File: src/rtl/se_sram_srw_master.sv
// Request/response initiator for a single-port synchronous SRAM.
// Reads come back in order through a 2-entry response buffer. Writes return no response.
module se_sram_srw_master #(
  parameter int address_width = 16,
  parameter int data_width    = 16
) (
  input  logic                     sram_clock,
  input  logic                     reset_n,
  input  logic                     req_valid,
  output logic                     req_ready,
  input  logic                     req_read_not_write,
  input  logic [address_width-1:0] req_address,
  input  logic [data_width-1:0]    req_write_data,
  output logic                     rsp_valid,
  input  logic                     rsp_ready,
  output logic [data_width-1:0]    rsp_data,
  output logic                     idle,
  output logic                     sram_select,
  output logic                     sram_read_not_write,
  output logic                     sram_write_enable,
  output logic [address_width-1:0] sram_address,
  output logic [data_width-1:0]    sram_write_data,
  input  logic [data_width-1:0]    sram_data_in
);

  logic                  pending_reg;
  logic [1:0]            occupancy_reg;
  logic [data_width-1:0] buffer_reg [2];
  logic                  wr_ptr_reg;
  logic                  rd_ptr_reg;

  logic       pop;
  logic       push;
  logic       accept;
  logic       read_room;
  logic [2:0] committed;

  assign rsp_valid = (occupancy_reg != 2'd0);
  assign pop       = rsp_valid && rsp_ready;
  assign push      = pending_reg;

  // Reads already issued but not yet popped must leave room for this read's data.
  assign committed = {1'b0, occupancy_reg} + {2'b00, pending_reg} - {2'b00, pop};
  assign read_room = (committed < 3'd2);
  assign req_ready = reset_n && (!req_read_not_write || read_room);

  assign accept              = req_valid && req_ready;
  assign sram_select         = accept;
  assign sram_read_not_write = req_read_not_write;
  assign sram_write_enable   = accept && !req_read_not_write;
  assign sram_address        = req_address;
  assign sram_write_data     = req_write_data;

  assign rsp_data = buffer_reg[rd_ptr_reg];
  assign idle     = !pending_reg && (occupancy_reg == 2'd0);

  always_ff @(posedge sram_clock or negedge reset_n) begin
    if (!reset_n) begin
      pending_reg   <= 1'b0;
      occupancy_reg <= 2'd0;
      wr_ptr_reg    <= 1'b0;
      rd_ptr_reg    <= 1'b0;
      buffer_reg[0] <= '0;
      buffer_reg[1] <= '0;
    end else begin
      pending_reg <= accept && req_read_not_write;
      if (push) begin
        buffer_reg[wr_ptr_reg] <= sram_data_in;
        wr_ptr_reg             <= !wr_ptr_reg;
      end
      if (pop) begin
        rd_ptr_reg <= !rd_ptr_reg;
      end
      case ({push, pop})
        2'b10:   occupancy_reg <= occupancy_reg + 2'd1;
        2'b01:   occupancy_reg <= occupancy_reg - 2'd1;
        default: occupancy_reg <= occupancy_reg;
      endcase
    end
  end

  // The ready rule should make a push into a full buffer unreachable.
  assert property (@(posedge sram_clock) disable iff (!reset_n)
                   !(push && (occupancy_reg == 2'd2) && !pop));

endmodule
File: config.mk
export PLATFORM = asap7
export DESIGN_NAME = se_sram_srw_master
export DESIGN_NICKNAME = d
export VERILOG_FILES = /design/src/rtl/se_sram_srw_master.sv
export SDC_FILE = /design/constraint.sdc
export NUM_CORES = 1
export LEC_CHECK = 0
export BUFFER_PORTS_ARGS = -buffer_cell BUFx2_ASAP7_75t_R
export CELL_PAD_IN_SITES_DETAIL_PLACEMENT = 2
export CELL_PAD_IN_SITES_GLOBAL_PLACEMENT = 2
export CORE_MARGIN = 0.5
export CORE_UTILIZATION = 31
export CORNER = WC
export DETAILED_ROUTE_END_ITERATION = 8
export PLACE_DENSITY = 0.87
export SYNTH_ARGS = -nofsm -noshare
export SYNTH_HDL_FRONTEND = slang
export SYNTH_SLANG_ARGS = --single-unit
File: constraint.sdc
# times in ps, capacitances in fF
create_clock -name sram_clock -period 440 [get_ports sram_clock]
set_input_delay 0 -clock sram_clock [delete_from_list [all_inputs] [get_ports sram_clock]]
set_output_delay 0 -clock sram_clock [all_outputs]
set_load 1 [all_outputs]
File: asap7_excerpts/config.mk
# Some lines of asap7/config.mk
# The design's config.mk overrides what is set with ?=.
export DONT_USE_CELLS          = *x1p*_ASAP7* *xp*_ASAP7*
export DONT_USE_CELLS          += SDF* ICG*
export IO_PLACER_H             ?= M4
export IO_PLACER_V             ?= M5
export MIN_ROUTING_LAYER       ?= M2
export MIN_CLK_ROUTING_LAYER   ?= M4
export MAX_ROUTING_LAYER       ?= M7
File: asap7_excerpts/tech.lef
# Some lines of asap7/lef/asap7_tech_1x_201209.lef
LAYER M2
  TYPE ROUTING ;
  DIRECTION HORIZONTAL ;
  WIDTH 0.018 ;
  PITCH 0.045 0.036 ;
END M2
LAYER M3
  TYPE ROUTING ;
  DIRECTION VERTICAL ;
  PITCH 0.036 ;
  WIDTH 0.018 ;
END M3
LAYER M4
  TYPE ROUTING ;
  DIRECTION HORIZONTAL ;
  PITCH 0.048 ;
  WIDTH 0.024 ;
END M4
LAYER M5
  TYPE ROUTING ;
  DIRECTION VERTICAL ;
  PITCH 0.048 ;
  WIDTH 0.024 ;
END M5
LAYER M6
  TYPE ROUTING ;
  DIRECTION HORIZONTAL ;
  PITCH 0.064 ;
  WIDTH 0.032 ;
END M6
LAYER M7
  TYPE ROUTING ;
  DIRECTION VERTICAL ;
  PITCH 0.064 ;
  WIDTH 0.032 ;
  TYPE ROUTING ;
  DIRECTION VERTICAL ;
END M7
# Some lines of asap7/lef/asap7sc7p5t_28_R_1x_220121a.lef
SITE asap7sc7p5t
  CLASS CORE ;
  SIZE 0.054 BY 0.270 ;
END asap7sc7p5t
File: asap7_excerpts/setRC.tcl
# Some lines of asap7/setRC.tcl
# kohm/um and fF/um, for estimates until the routed wires are extracted.
set_layer_rc -layer M2 -resistance 4.62311E-02 -capacitance 1.84542E-01
set_layer_rc -layer M3 -resistance 3.63251E-02 -capacitance 1.53955E-01
set_layer_rc -layer M4 -resistance 2.03083E-02 -capacitance 1.89434E-01
set_layer_rc -layer M5 -resistance 1.93005E-02 -capacitance 1.71593E-01
set_layer_rc -layer M6 -resistance 1.18619E-02 -capacitance 1.76146E-01
set_layer_rc -layer M7 -resistance 1.25311E-02 -capacitance 1.47030E-01
set_wire_rc -signal -resistance 3.23151E-02 -capacitance 1.73323E-01
set_wire_rc -clock -resistance 5.13971E-02 -capacitance 1.44549E-01
File: asap7_excerpts/cells.lib
/* An excerpt, not the whole library; the values are those that the flow read. Cells: for some kinds
   of gate, the type with the most instances after synthesis of the first run. It also covers part
   of the worst setup path after synthesis of the first run. Delay tables are given for some arcs of
   that path, cut to the rows and columns near its slews and loads. The other tables are samples,
   cut to their first index points. All files have the units and conditions of the first. Everything
   else is left out. */
/* asap7/lib/NLDM/asap7sc7p5t_AO_RVT_SS_nldm_211120.lib.gz */
library (asap7sc7p5t_AO_RVT_SS_nldm_211120) {
  delay_model : table_lookup;
  capacitive_load_unit (1,ff);
  leakage_power_unit : "1pW";
  time_unit : "1ps";
  voltage_unit : "1V";
  nom_temperature : 100;
  nom_voltage : 0.63;
  operating_conditions (PVT_0P63V_100C) {
    process : 1;
    temperature : 100;
    voltage : 0.63;
  }
  cell (AO21x1_ASAP7_75t_R) {
    area : 0.08748;
    leakage_power () {
      value : 1595.57;
    }
    pin (Y) {
      direction : output;
      function : "(A1 * A2) + (B)";
      max_capacitance : 46.08;
    }
    pin (A1) {
      direction : input;
      capacitance : 0.514506;
    }
    pin (A2) {
      direction : input;
      capacitance : 0.528252;
    }
    pin (B) {
      direction : input;
      capacitance : 0.529141;
    }
  }
}
/* asap7/lib/NLDM/asap7sc7p5t_INVBUF_RVT_SS_nldm_220122.lib.gz */
library (asap7sc7p5t_INVBUF_RVT_SS_nldm_211120) {
  lu_table_template (delay_template_7x7_x1) {
    variable_1 : input_net_transition;
    variable_2 : total_output_net_capacitance;
  }
  cell (BUFx2_ASAP7_75t_R) {
    area : 0.0729;
    leakage_power () {
      value : 1885.9;
    }
    pin (Y) {
      direction : output;
      function : "A";
      max_capacitance : 92.16;
    }
    pin (A) {
      direction : input;
      capacitance : 0.5065;
    }
  }
  cell (BUFx6f_ASAP7_75t_R) {
    area : 0.1458;
    pin (Y) {
      direction : output;
      function : "A";
      max_capacitance : 184.32;
      timing () {
        related_pin : "A";
        timing_sense : positive_unate;
        timing_type : combinational;
        cell_fall (delay_template_7x7_x1) {
          index_1 ("20, 40, 80");
          index_2 ("2.88, 5.76");
          values ( \
            "28.8082, 32.1925", \
            "35.6888, 39.0962", \
            "45.8207, 49.4843" \
          );
        }
      }
    }
    pin (A) {
      direction : input;
      capacitance : 1.11924;
    }
  }
  cell (INVx1_ASAP7_75t_R) {
    area : 0.04374;
    leakage_power () {
      value : 707.158;
    }
    pin (Y) {
      direction : output;
      function : "!A";
      max_capacitance : 46.08;
    }
    pin (A) {
      direction : input;
      capacitance : 0.578766;
    }
  }
}
/* asap7/lib/NLDM/asap7sc7p5t_OA_RVT_SS_nldm_211120.lib.gz */
library (asap7sc7p5t_OA_RVT_SS_nldm_211120) {
  lu_table_template (delay_template_7x7_x1) {
    variable_1 : input_net_transition;
    variable_2 : total_output_net_capacitance;
  }
  cell (OA211x2_ASAP7_75t_R) {
    area : 0.11664;
    pin (Y) {
      direction : output;
      function : "(A1 * B * C) + (A2 * B * C)";
      max_capacitance : 92.16;
      timing () {
        related_pin : "A2";
        timing_sense : positive_unate;
        timing_type : combinational;
        cell_fall (delay_template_7x7_x1) {
          index_1 ("10, 20");
          index_2 ("1.44, 2.88");
          values ( \
            "50.0065, 56.1222", \
            "52.4528, 58.554" \
          );
        }
      }
    }
    pin (A1) {
      direction : input;
      capacitance : 0.452518;
    }
    pin (A2) {
      direction : input;
      capacitance : 0.481403;
    }
    pin (B) {
      direction : input;
      capacitance : 0.364942;
    }
    pin (C) {
      direction : input;
      capacitance : 0.375156;
    }
  }
  cell (OA21x2_ASAP7_75t_R) {
    area : 0.10206;
    leakage_power () {
      value : 2495.68;
    }
    pin (Y) {
      direction : output;
      function : "(A1 * B) + (A2 * B)";
      max_capacitance : 92.16;
      timing () {
        related_pin : "A1";
        timing_sense : positive_unate;
        timing_type : combinational;
        cell_fall (delay_template_7x7_x1) {
          index_1 ("20, 40, 80");
          index_2 ("1.44, 2.88");
          values ( \
            "39.8877, 45.1951", \
            "44.634, 49.9064", \
            "52.34, 57.9114" \
          );
        }
      }
      timing () {
        related_pin : "A2";
        timing_sense : positive_unate;
        timing_type : combinational;
        cell_fall (delay_template_7x7_x1) {
          index_1 ("10, 20, 40");
          index_2 ("1.44, 2.88, 5.76");
          values ( \
            "37.5115, 42.8057, 51.4947", \
            "40.2472, 45.5464, 54.2292", \
            "46.4492, 51.7218, 60.1648" \
          );
        }
      }
    }
    pin (A1) {
      direction : input;
      capacitance : 0.513005;
    }
    pin (A2) {
      direction : input;
      capacitance : 0.542924;
    }
    pin (B) {
      direction : input;
      capacitance : 0.531608;
    }
  }
}
/* asap7/lib/NLDM/asap7sc7p5t_SEQ_RVT_SS_nldm_220123.lib */
library (asap7sc7p5t_SEQ_RVT_SS_nldm_220123) {
  lu_table_template (delay_template_7x7) {
    variable_1 : input_net_transition;
    variable_2 : total_output_net_capacitance;
  }
  power_lut_template (passive_power_template_7x1) {
    variable_1 : input_transition_time;
  }
  cell (DFFASRHQNx1_ASAP7_75t_R) {
    area : 0.37908;
    leakage_power () {
      value : 4004.39;
    }
    pin (QN) {
      direction : output;
      function : "IQN";
      max_capacitance : 46.08;
      timing () {
        related_pin : "CLK";
        timing_sense : non_unate;
        timing_type : rising_edge;
        cell_fall (delay_template_7x7) {
          index_1 ("5, 10");
          index_2 ("1.44, 2.88, 5.76");
          values ( \
            "89.6984, 103.894, 124.444", \
            "91.5516, 105.75, 126.286" \
          );
        }
      }
    }
    pin (CLK) {
      direction : input;
      capacitance : 0.433982;
      internal_power () {
        when : "(!D * !RESETN * !SETN * !QN)";
        rise_power (passive_power_template_7x1) {
          index_1 ("5, 10, 20");
          values ( \
            "0.212268, 0.210696, 0.208206" \
          );
        }
      }
    }
    pin (D) {
      direction : input;
      capacitance : 0.527811;
    }
    pin (RESETN) {
      direction : input;
      capacitance : 0.704025;
    }
    pin (SETN) {
      direction : input;
      capacitance : 1.02641;
    }
    ff (IQN,IQNN) {
      clear : "!SETN";
      clocked_on : "CLK";
      next_state : "!D";
      preset : "!RESETN";
    }
  }
}
Word level (Yosys, flattened, before mapping)
Cells that the tools add are included.
- add/sub/neg operators: 4
- magnitude comparators: 4
- equality and inequality tests: 2
- mux-type cells: 7
- bitwise logic cells: 2
- reductions and logical operators: 15
- operators by type and width (kind ; number):
    16-bit two-way mux ; 4
    32-bit bitwise mux ; 1
    16-bit demux with 1-bit select ; 1
    1-bit logical AND ; 7
    2-bit >= comparator, second input constant ; 2
    1-bit zero test ; 4
    1-bit NOT with 2-bit output ; 2
    2-bit one-hot mux with 2 select lines ; 1
    2-bit nonzero test ; 2
    2-bit by 1-bit adder with 3-bit output ; 1
    3-bit by 2-bit less-than comparator with 1-bit output, second input constant ; 1
    3-bit by 1-bit subtractor with 3-bit output ; 1
    2-bit by 1-bit adder with 2-bit output, second input constant ; 1
    2-bit by 1-bit == test with 1-bit output, second input constant ; 1
    2-bit == test, second input constant ; 1
    2-bit zero test ; 1
    2-bit by 1-bit less-than comparator with 1-bit output, second input constant ; 1
    2-bit by 1-bit subtractor with 2-bit output, second input constant ; 1
    1-bit logical OR ; 1
- register bits: 37
- input port bits: 53

Depth between registers and ports, before layout
Gate-level depths: netlist of the first run.
- word-level depth: 8
- depth in mapped cells: 5

Worst setup path before layout of the first run
Ideal clock, no wire load.
- path kind: register to output
- start point: register occupancy_reg[0]
- end point: output sram_select
- arrival time: 277.2 ps
- required time: 440.0 ps
- path slack: 162.8 ps
- cell stages (with the launch flop): 5
- cells stage by stage: DFFASRHQNx1 -> OA21x2 -> OA21x2 -> OA211x2 -> BUFx6f
- longest elaborated chain between the ends: 7
- elaborated cells between the ends (all ways): 8
- classes of those cells: add/sub (2); order compare (1); reduce/logical (5)
- ends and longest elaborated chain (what ; line ; source):
    from (decl) ; 27 ; logic [1:0] occupancy_reg;
    from (signal assigned) ; 75 ; 2'b10: occupancy_reg <= occupancy_reg + 2'd1;
    from (signal assigned) ; 76 ; 2'b01: occupancy_reg <= occupancy_reg - 2'd1;
    from (signal assigned) ; 77 ; default: occupancy_reg <= occupancy_reg;
    branches (longest 2 deep; another with 2-bit by 1-bit adder with 3-bit output) ; n/a ;
    3-bit by 1-bit subtractor with 3-bit output (*) ; 43 ; assign committed = {1'b0, occupancy_reg} + {2'b00, pending_reg} - {2'b00, pop};
    3-bit by 2-bit less-than comparator with 1-bit output (*) ; 44 ; assign read_room = (committed < 3'd2);
    1-bit logical OR (*) ; 45 ; assign req_ready = reset_n && (!req_read_not_write || read_room);
    1-bit logical AND (*) ; 45 ;
    1-bit logical AND (*) ; 47 ; assign accept = req_valid && req_ready;
    to (decl) ; 18 ; output logic sram_select,
Every way passes the cells marked *.

Cells and area after synthesis of the first run, for the excerpt's cell types
- instances and area (library cell ; number ; total area (µm²)):
    DFFASRHQNx1 ; 37 ; 14.026
    BUFx2 ; 37 ; 2.697
    INVx1 ; 34 ; 1.487
    AO21x1 ; 30 ; 2.624
    OA21x2 ; 20 ; 2.041
    BUFx6f ; 4 ; 0.583
    OA211x2 ; 1 ; 0.117
    types not in the excerpt (16) ; 72 ; 7.013
    total ; 235 ; 30.589

Slew, load and delay along the worst setup path after synthesis of the first run
Ideal clock, no wire load.
- path kind: register to output
- clock arrival at the launching flip-flop: 0.0 ps
- arc by arc (library cell ; timing arc ; edges ; slew at the input (ps) ; load (fF) ; arc delay (ps)):
    DFFASRHQNx1 ; CLK -> QN ; rise -> fall ; 0.0 ; 3.82 ; 108.8
    OA21x2 ; A1 -> Y ; fall -> fall ; 68.9 ; 1.36 ; 49.9
    OA21x2 ; A2 -> Y ; fall -> fall ; 18.9 ; 1.54 ; 40.3
    OA211x2 ; A2 -> Y ; fall -> fall ; 18.4 ; 1.12 ; 50.7
    BUFx6f ; A -> Y ; fall -> fall ; 22.9 ; 1.00 ; 27.6
- arrival time: 277.2 ps
- required time: 440.0 ps
- path slack: 162.8 ps

==> results of run 1 <==
power by group through the flow:
stage                     Clock, mW  Sequential [mW]  Combinational (mW)
after floorplan                   0            0.147               0.143
after global routing         0.0418            0.158               0.199
after global placement            0            0.156               0.170
final                        0.0384            0.155               0.188
after detailed placement          0            0.157               0.173
after CTS                    0.0392            0.155               0.188
path summary, 6_finish.rpt:
path	from	to	slack, ps	cells after the start
max in group asynchronous	reset_n	buffer_reg[23]$_DFFE_PN0P_	366	4
max reg2reg	pending_reg$_DFF_PN0_	buffer_reg[3]$_DFFE_PN0P_	44	5
min	req_address[11]	sram_address[11]	0.02	0
min in group asynchronous	reset_n	buffer_reg[4]$_DFFE_PN0P_	11	4
min reg2reg	buffer_reg[19]$_DFFE_PN0P_	buffer_reg[19]$_DFFE_PN0P_	107	2
max	pending_reg$_DFF_PN0_	buffer_reg[3]$_DFFE_PN0P_	44	5
metal layers:
layer	up-vias	wire (µm)
M1	859	-
M2	1203	246
M3	98	340
M4	63	49
M5	14	23
M6	0	1
M7	-	0
cell families after synthesis:
logic type,after synthesis,share of synthesized area (%)
buffers and inverters,81,18.1
and+or+nand+nor,57,16.7
AOI/OAI and AO/OA,56,17.6
DFF,37,45.9
xor gates and xnor gates,3,1.57
other,1,0.143
synthesized netlist by cell type (4+ instances only):
| cell | instances |
|---|---|
| NOR2x1 | 18 |
| BUFx2 | 37 |
| AND3x1 | 17 |
| DFFASRHQNx1 | 37 |
| AO21x2 | 4 |
| NAND2x1 | 17 |
| AO21x1 | 30 |
| INVx1 | 34 |
| OA21x2 | 20 |
| BUFx6f | 4 |
stage by stage:
| step | total power [mW] | worst slack [ps] | utilization, % |
|---|---|---|---|
| finish | 0.381 | 44.0 | 39.9 |
| global route | 0.399 | 32.5 | 39.9 |
| CTS | 0.382 | 51.9 | 39.7 |
| detailed placement | 0.330 | 82.4 | 35.2 |
| global placement | 0.326 | 89.5 | 35.2 |
| floorplan | 0.290 | 163 | - |
worst reg2reg max path, delay by kind of cell (launching register included):
kind | cells | stage delay [ps]
AND/OR/NAND/NOR | 2 | 79
flip-flops | 1 | 156
AO/OA/AOI/OAI | 1 | 31
buffers and inverters | 2 | 103
repair_timing:
item | 4_1_cts | 5_1_grt
setup buffers | 0 | 0
hold endpoints to repair | 50 | 3
gates resized for setup | 0 | 0
hold buffers | 51 | 3
layout make-up:
| cell class | instances | share of cell area, % |
|---|---|---|
| sequential | 37 | 36.6 |
| timing repair buffer | 101 | 19.4 |
| clock buffer | 8 | 1.52 |
| tap | 72 | 5.48 |
| tie | 37 | 4.22 |
| multi-input combinational | 116 | 28.7 |
| inverter | 35 | 4.11 |
==> results by group, run 1 <==
Run status
  – Status: finished, final reports clean

Timing
  – Fin. Hold Viols: 0
  – Maximum achievable frequency: between 2000 and 3000 MHz
  – Min Hold Slack: 0.0207 ps
  – Max Transition Viols Final: 0
  – Fin crit period: ~400 ps
  – Final setup fails: 0
  – RSZ-0062 raised after global routing: no
  – Worst relative slew slack: slightly above 50%
  – Skew final: ~6.3 ps
  – Actual slew at the worst max-slew pin: roughly 150 ps
  – Final period utilization: roughly 90%
  – Setup_tns: 0 ps

Finish
  – Multi-input logic area: about 11 µm²
  – Share of cells above drive strength 1: a little over two fifths
  – Commonest non-fill, non-tap cells in the layout: 107 x BUFx2, 37 x DFFASRHQNx1, 37 x TIEHIx1
  – Register Area: 14.0 µm²
  – Max reg flops: 32
  – Fin cells: around 410
  – Antenna cells: 0
  – Leading cell type in the layout, fill and taps excluded: BUFx2
  – Final Instance Area: roughly 38 µm²
  – Area growth, synth to finish: 25.4%
  – Nets: around 390
  – Fillers: roughly 630

Run
  – Maxcap violations: 0

Logic synthesis
  – Synth top area cells: DFFASRHQNx1 46%, BUFx2 8.8%, AO21x1 8.6%, OA21x2 6.7%, NOR2x1 5.1%
  – Cell Area, Synth: between 30 and 40 µm²
  – Cells after Synth: between 200 and 250
  – Post-synthesis sequential area ratio: a little under half
  – Syn. warnings: 1
  – Main synth FF type: DFFASRHQNx1
  – Post-synth ARST share: 100%
  – Post-synthesis register bit count: 37
  – Yosys top cell by area: DFFASRHQNx1
  – Share of the synthesized area in the top cell type: between 40% and 50%
  – Mean area per synthesized cell: between 0.1 and 0.15 µm²
  – Number of distinct library cells after synthesis: 23

Routing
  – Number of vias in the routed layout: roughly 2200
  – 1st-pass router iterations: 3
  – First DRT Iteration DRCs: 37
  – Post-Route WL: approximately 660 µm
  – DRC: 0
  – Post-DRT Antenna Nets: 0
  – Wire per inst: approximately 1.6 µm
  – Vias/cell: between 5 and 6

Clock tree
  – Clock tree buffer depth: 2
  – CTS root buffer: BUFx2
  – Worst-path clk slew: ~47 ps
  – Depth of the CTS H-tree: 2
  – Cts bufs inserted: 5
  – CTS tree: built
  – Worst-skew pair later-pin latency: 76 ps
  – Clk sink count: 37

Global route
  – M4 usage: under 10%
  – GRT M2 Usage: approximately 14%
  – Vias in the first global route: roughly 2300
  – Busiest metal layer after global routing: M3
  – Global-route wire length before repair: roughly 1.1 mm
  – Congestion Overflow GR: 0
  – Largest net degree at the start of global routing: 28
  – All-Layer GR Usage: about 7.1%
  – Grt M3 use: around 15%

Placement
  – DP HPWL: between 400 and 500 µm
  – Area post-placement: ~34 µm²
  – DP Cell Count: 344
  – PortBufs: 42
  – Final GP Congestion: 0.495

Critical path
  – CP required: a little under 500 ps
  – Maximum fanout along the worst path: 18
  – CP max-delay cell: DFFASRHQNx1
  – Crit start category: flop
  – CP delay by family, top: flip-flops
  – Buf/Inv on CP: 2
  – Critical Path AT: roughly 450 ps
  – Critical Path Max Stage Delay: ~160 ps
  – CP Capture Type: flop
  – Most used cell, CP: BUFx2
  – Setup CP Type: reg2reg
  – Critical Path, Cell by Cell: NOR2x2 -> BUFx2 -> NOR2x1 -> AO21x1 -> BUFx2

Floorplan
  – Die Wd: 10.9 µm
  – I/O Pins: ~110
  – Row Count: 36
  – Starting Density: a little under a third
  – Die H: 10.9 µm
  – Core area: 96.1 µm²
  – Die area: 120 µm²

Pwr
  – Cell-internal power: roughly 250 µW
  – Comb pwr share: between 40% and 50%
  – NetSw: between 100 and 150 µW
  – Clock Power Share: between 10% and 20%
  – Worst VDD drop: ~0.0025 V
  – Sequential Power Share: between 40% and 50%
  – P_leak: around 340 nW
  – Pwr per Cell Area: between 9000 and 10000 mW/mm²
  – Sw Share: between 30% and 40%

Worst hold path
  – Hold WC Path Type: in2out
Note: power is estimated with default switching activity, not from simulation.
==> run 2, diff against run 1 <==
- CORE_UTILIZATION: 31 -> 26
- PLACE_DENSITY: 0.87 -> 0.78
- SLEW_MARGIN: default -> 40
- clock period: 440 -> 340 ps (I/O delays scaled with it)
==> run 2 against run 1 <==
- sequential power rose by 26%
- cell count increased by 2.5%
- largest power group unchanged
- sequential share of layout area is 1.7 points lower
- total power grew 43%
- die area rose by 17%
- worst hold slack hardly changed
- first-iteration DRC count shrank 11%
- non-clock buffer count rose by 2
- the run now ends with setup timing unresolved
- clock skew down 1.2 ps
- via count decreased by 1.5%
- critical path type is now reg2out
- design area up 4.9%
==> results by group, run 2 (same netlist as run 1, synthesis figures left out) <==
Run status
  – Status: finished, violations left
  – Failing checks: setup timing

Clock tree
  – Worst-skew pair later-pin latency: 80 ps (+4 ps)
  – Cts bufs inserted: 5 (unchanged)
  – Clk sink count: 37 (unchanged)
  – Depth of the CTS H-tree: 2 (unchanged)
  – CTS tree: built
  – Worst-path clk slew: 33 ps (-15 ps)
  – Clock tree buffer depth: 2 (unchanged)
  – CTS root buffer: BUFx4

Global route
  – All-Layer GR Usage: 5.58% (-1.6 points)
  – Congestion Overflow GR: 0 (unchanged)
  – Largest net degree at the start of global routing: 38 (+36%)
  – Global-route wire length before repair: 994 µm (-9.4%)
  – Vias in the first global route: 2218 (-5.3%)

Floorplan
  – I/O Pins: 107 (unchanged)
  – Starting Density: 26.2% (-5.6 points)
  – Die Wd: 11.8 µm (+8.4%)
  – Die area: 140 µm² (+17%)
  – Die H: 11.8 µm (+8.4%)
  – Core area: 117 µm² (+21%)
  – Row Count: 40 (+11%)

Critical path
  – Setup CP Type: reg2out
  – Crit start category: flop
  – Maximum fanout along the worst path: 4 (-14)
  – Reg-to-reg critical path endpoint: buffer_reg[23]$_DFFE_PN0P_
  – R2R Path Start: wr_ptr_reg$_DFFE_PN0P_
  – CP required: 340 ps (-149 ps)
  – CP Capture Type: primary output
  – Critical Path AT: 365 ps (-81 ps)
  – R2r setup slk: 20 ps (-24 ps)
  – R2R depth: 3 (-2)

Timing
  – Actual slew at the worst max-slew pin: 90.7 ps (-63.1 ps)
  – Worst relative slew slack: 71.7% (+20 points)
  – Final setup fails: 2 (+2)
  – Max Transition Viols Final: 0 (unchanged)
  – Skew final: 5.07 ps (-1.21 ps)
  – Final period utilization: 107%
  – Post-route setup slack: -24.8 ps (-68.8 ps)
  – Fin. Hold Viols: 0 (unchanged)
  – RSZ-0062 raised after global routing: yes
  – Maximum achievable frequency: 2740 MHz
  – Fin crit period: 365 ps

Finish
  – Multi-input logic area: 11.3 µm² (+3.2%)
  – Commonest non-fill, non-tap cells in the layout: 85 x BUFx2, 37 x DFFASRHQNx1, 37 x TIEHIx1
  – Leading cell type in the layout, fill and taps excluded: BUFx2
  – Max reg flops: 32 (unchanged)
  – Antenna cells: 0 (unchanged)
  – Area growth, synth to finish: 31.5%
  – Nets: 388 (+0.52%)
  – Share of cells above drive strength 1: 44.6% (+2.1 points)
  – Fillers: 703 (+11%)
  – Fin cells: 416 (+2.5%)
  – Register Area: 14.0 µm² (unchanged)

Placement
  – DP Cell Count: 355 (+3.2%)
  – Final GP Congestion: 0.505 (+2.0%)
  – DP HPWL: 435 µm (-0.87%)
  – Setup WS pre-CTS: 21.2 ps (-61.2 ps)
  – PortBufs: 42 (unchanged)

Pwr
  – Worst VDD drop: 0.00469 V (+87%)
  – P_leak: 380 nW (+11%)
  – Pwr per Cell Area: 13500 mW/mm² (+36%)

Routing
  – DRC: 0 (unchanged)
  – Post-DRT Antenna Nets: 0 (unchanged)
  – Wire per inst: 1.57 µm (-3.7%)
  – Post-Route WL: 652 µm (-1.4%)
  – 1st-pass router iterations: 2 (-1)
  – First DRT Iteration DRCs: 33 (-11%)
  – Number of vias in the routed layout: 2204 (-1.5%)
  – Vias/cell: 5.30 (-3.8%)

Worst hold path
  – Hold Path End: sram_write_data[7]
  – HP Start: req_write_data[7]
  – Hold WC Path Type: in2out
  – Hold path depth: 0 (unchanged)

Run
  – Maxcap violations: 0 (unchanged)
## run 2: changes by cell type in the layout (fill, tap and decap cells not counted), sizes merged
cell  delta
BUF      +2
## run 2: cell type report
type / instances / share of cell area, %
inverters: 35 / 3.91
repair buffers: 103 / 20.7
clock buffers: 8 / 2.46
flip-flops and latches: 37 / 34.9
multi-input cells: 116 / 28.2
well taps: 80 / 5.80
tie cells: 37 / 4.02
## run 2: how the worst max path moves through the flow
stage	from	cells past startpoint	to
final	occupancy_reg[0]$_DFFE_PN0P_	4	sram_select
after global routing	occupancy_reg[0]$_DFFE_PN0P_	4	sram_select
after CTS	occupancy_reg[0]$_DFFE_PN0P_	4	sram_select
after detailed placement	pending_reg$_DFF_PN0_	3	buffer_reg[23]$_DFFE_PN0P_
after floorplan	occupancy_reg[0]$_DFFE_PN0P_	4	sram_select
after global placement	pending_reg$_DFF_PN0_	3	buffer_reg[23]$_DFFE_PN0P_
## run 2: stage by stage
step	hold WS (ps)	util [%]	instance area (µm²)	TNS, ps	total power [mW]
4_1_cts	0.0207	33.1	38.6	-44.6	0.511
2_1_floorplan	-28.2	-	32.2	0	0.375
3_3_place_gp	0.0207	29.4	34.3	0	0.424
5_1_grt	0.0240	34.5	40.2	-76.9	0.570
6_report	0.0207	34.5	40.2	-35.1	0.544
3_5_place_dp	0.0207	29.4	34.3	0	0.427
## run 2: worst max-delay path, stage by stage (launching register included)
cell	delay [ps]
DFFASRHQNx1	115
OA21x2	49
OA21x2	41
OA211x2	49
BUFx3	30
## run 2: repair_timing
action | CTS | global route
hold endpoints to repair | 72 | 10
gates cloned | 0 | 3
resized for setup | 3 | 25
pin swaps | 3 | 5
hold buffers | 41 | 2
setup buffers | 4 | 1
setup endpoints to repair | 10 | 17
## run 2: report_power, final
part	leakage [nW]	total, mW	switching [mW]	internal, mW
clock	17.7	0.0757	0.0335	0.0422
combinational	278	0.272	0.112	0.160
sequential	84.2	0.196	0.0358	0.160
total	380	0.544	0.181	0.362
## run 2: per-layer routing
layer	track usage, %	routed length [µm]	up-vias
M1	-	-	863
M2	11.7	246	1169
M3	11.7	335	90
M4	1.66	42	64
M5	1.86	24	18
M6	0.423	3	0
M7	0	0	-
==> run 3, diff against run 2 <==
- ABC_AREA: default -> 1
- CORE_UTILIZATION: 26 -> 27
- PLACE_DENSITY: 0.78 -> 0.79
==> run 3 against run 2 <==
- non-clock buffer count decreased by 2
- clock-buffer cell count unchanged
- design area decreased by 1.3%
- utilization increased by 0.94 points
- largest cell class unchanged
- register-to-register slack got worse by 28 ps
- the run still ends with setup timing unresolved
==> results by group, run 3 <==
Routing
  – Number of vias in the routed layout: 2178 (-1.2%)
  – 1st-pass router iterations: 2 (unchanged)
  – First DRT Iteration DRCs: 12 (-64%)
  – DRC: 0 (unchanged)
  – Post-DRT Antenna Nets: 0 (unchanged)
  – Post-Route WL: 609 µm (-6.6%)
  – Wire per inst: 1.51 µm (-3.6%)
  – Vias/cell: 5.40 (+2.0%)

Clock tree
  – Worst-path clk slew: 33 ps (about the same)
  – Clk sink count: 37 (unchanged)
  – Depth of the CTS H-tree: 2 (unchanged)
  – Cts bufs inserted: 5 (unchanged)
  – CTS root buffer: BUFx4
  – Worst-skew pair later-pin latency: 79 ps (about the same)
  – CTS tree: built
  – Clock tree buffer depth: 2 (unchanged)

Logic synthesis
  – Cells after Synth: 227 (-3.4%)
  – Post-synth ARST share: 100% (unchanged)
  – Largest family of logic cells by synthesized area: simple AND/OR/NAND/NOR gates
  – Top-count cell post-synth: BUFx2
  – Post-synthesis compound-gate area fraction: 17.6% (-0.066 points)
  – Cell Area, Synth: 31.0 µm² (+1.2%)
  – Commonest cells post-synth: 40 x BUFx2, 37 x DFFASRHQNx1, 26 x NAND2x1
  – Syn. warnings: 1 (unchanged)
  – Main synth FF type: DFFASRHQNx1
  – Xor/xnor share of the synthesized area: 2.07% (+0.50 points)
  – Share of the synthesized area in the top cell type: 45.3% (-0.54 points)
  – Area share of fa/ha/maj cells after synthesis: 0% (unchanged)
  – Number of distinct library cells after synthesis: 21 (-8.7%)
  – Mean area per synthesized cell: 0.136 µm² (+4.8%)
  – Post-synthesis register bit count: 37 (unchanged)
  – Synth top area cells: DFFASRHQNx1 45%, BUFx2 9.4%, OA21x2 7.6%, NAND2x1 7.3%, NOR2x1 5.7%
  – Area share of and/or/nand/nor cells after synthesis: 18.6% (+1.9 points)
  – Post-synthesis sequential area ratio: 45.3% (-0.54 points)
  – Yosys top cell by area: DFFASRHQNx1

Timing
  – Skew final: 5.16 ps (+0.0909 ps)
  – Max Transition Viols Final: 0 (unchanged)
  – Setup_tns: -110 ps (-74.9 ps)
  – Final period utilization: 107% (-0.52 points)
  – Fin. Hold Viols: 0 (unchanged)
  – Post-route setup slack: -23.0 ps (+1.76 ps)
  – Actual slew at the worst max-slew pin: 93.7 ps (+3.03 ps)
  – Final setup fails: 11 (+9)
  – Min Hold Slack: 0.0204 ps (-0.000274 ps)
  – Maximum achievable frequency: 2750 MHz (+0.48%)
  – Fin crit period: 363 ps (-1.76 ps)
  – RSZ-0062 raised after global routing: yes
  – Worst relative slew slack: 70.7% (-0.95 points)

Global route
  – Grt M3 use: 12.0% (+0.24 points)
  – GRT M2 Usage: 11.7% (-0.015 points)
  – Busiest metal layer after global routing: M3
  – Largest net degree at the start of global routing: 38 (unchanged)
  – Vias in the first global route: 2255 (+1.7%)
  – All-Layer GR Usage: 5.66% (+0.083 points)
  – M4 usage: 2.12% (+0.46 points)
  – Global-route wire length before repair: 1.00 mm (+0.70%)
  – Congestion Overflow GR: 0 (unchanged)

Finish
  – Multi-input logic area: 11.9 µm² (+4.9%)
  – Area growth, synth to finish: 28.2%
  – Antenna cells: 0 (unchanged)
  – Fin cells: 403 (-3.1%)
  – Nets: 377 (-2.8%)
  – Commonest non-fill, non-tap cells in the layout: 93 x BUFx2, 37 x DFFASRHQNx1, 37 x TIEHIx1
  – Register Area: 14.0 µm² (unchanged)
  – Leading cell type in the layout, fill and taps excluded: BUFx2
  – Max reg flops: 32 (unchanged)
  – Share of cells above drive strength 1: 43.4% (-1.3 points)
  – Fin util: 35.4% (+0.94 points)
  – Fillers: 692 (-1.6%)

Worst hold path
  – Hold WC Path Type: in2out
  – Hold path depth: 0 (unchanged)

Pwr
  – Worst VDD drop: 0.00370 V (-21%)
  – Sw Share: 34.1% (+0.81 points)
  – Cell-internal power: 356 µW (-1.8%)
  – Clock Power Share: 10.9% (-3.0 points)
  – Pwr per Cell Area: 13600 mW/mm² (+0.80%)
  – Comb pwr share: 49.9% (about the same)
  – P_leak: 364 nW (-4.2%)
  – Sequential Power Share: 39.2% (+3.1 points)
  – NetSw: 184 µW (+1.9%)

Critical path
  – Critical Path AT: 363 ps (-2 ps)
  – Maximum fanout along the worst path: 4 (unchanged)
  – Setup CP Type: reg2out
  – Crit start category: flop
  – R2R depth: 5 (+2)
  – Critical Path Max Stage Delay: 97 ps (-18 ps)
  – CP Capture Type: primary output
  – Buf/Inv on CP: 2 (+1)
  – CP required: 340 ps (about the same)
  – CP delay by family, top: flip-flops
  – Critical Path, Cell by Cell: BUFx3 -> NOR2x1 -> OAI21x1 -> OAI21x1 -> NOR2x1 -> BUFx3
  – CP max-delay cell: DFFASRHQNx1
  – Stages on worst setup path: 6 (+2)

Run
  – Maxcap violations: 0 (unchanged)

Placement
  – Final GP Congestion: 0.508 (+0.75%)
  – PortBufs: 42 (unchanged)
  – DP Cell Count: 346 (-2.5%)
  – DP HPWL: 418 µm (-4.0%)

Run status
  – Failing checks: setup timing
  – Status: finished, violations left

Floorplan
  – Die H: 11.7 µm (-1.2%)
  – Die area: 137 µm² (-2.3%)
  – Die Wd: 11.7 µm (-1.2%)
  – I/O Pins: 107 (unchanged)
  – Core area: 112 µm² (-4.0%)
  – Row Count: 39 (-2.5%)
  – Starting Density: 27.6% (+1.4 points)
==> run 3: worst register-to-register path, delay by kind of cell (launching register included) <==
kind,cells,stage delay (ps)
AO/OA/AOI/OAI,1,35
flip-flops,1,97
buffers and inverters,2,76
AND/OR/NAND/NOR,2,112
==> run 3: per-stage QoR <==
step / setup WS [ps] / power, mW / area, µm²
2_1_floorplan: 33.6 / 0.408 / 32.5
4_1_cts: -27.0 / 0.541 / 38.7
5_1_grt: -34.7 / 0.566 / 39.7
3_5_place_dp: 9.30 / 0.469 / 34.7
6_report: -23.0 / 0.541 / 39.7
3_3_place_gp: 18.7 / 0.463 / 34.7
==> run 3: what timing repair did <==
action,CTS,global route
resized for setup,8,4
setup buffers,4,2
endpoints found under the setup margin,18,18
hold buffers,39,2
hold endpoints to repair,72,4
pin swaps,2,1
==> run 3: final cells by class <==
cell class                      count  share of cell area [%]
Inverter                           23                    2.61
Clock buffer                        8                    1.84
Multi-Input combinational cell    119                    30.0
Tie cell                           37                    4.08
Sequential cell                    37                    35.3
Timing Repair Buffer              101                    20.4
Tap cell                           78                    5.73
==> run 3: cell families (layout without fill, tap and decap cells) <==
| logic type | Yosys count | after routing |
|---|---|---|
| xor+xnor | 4 | 4 |
| simple gates | 61 | 61 |
| other cells | 1 | 37 |
| flops | 37 | 37 |
| compound gates | 54 | 54 |
| buf+inv | 70 | 132 |
==> run 3: metal layers <==
metal  wire (µm)  vias up
M5            20       22
M4            38       60
M2           235     1179
M1             -      832
M3           312       85
M6             2        0
M7             0        -
==> run 3: power groups by stage <==
stage	Combinational (mW)	Sequential, mW	Clock, mW
final	0.270	0.212	0.0590
after detailed placement	0.251	0.218	0
after global placement	0.247	0.216	0
after global routing	0.287	0.216	0.0627
after CTS	0.268	0.213	0.0603
after floorplan	0.196	0.212	0
==> run 3: worst paths after layout <==
kind,start,to,slack [ps]
worst min register to register,buffer_reg[8]$_DFFE_PN0P_,buffer_reg[8]$_DFFE_PN0P_,83
min in group asynchronous,reset_n,buffer_reg[10]$_DFFE_PN0P_,5
worst max-delay path,pending_reg$_DFF_PN0_,sram_select,-23
worst min-delay path,req_address[14],sram_address[14],0.02
max in group asynchronous,reset_n,buffer_reg[3]$_DFFE_PN0P_,218
worst max register to register,pending_reg$_DFF_PN0_,buffer_reg[0]$_DFFE_PN0P_,-8
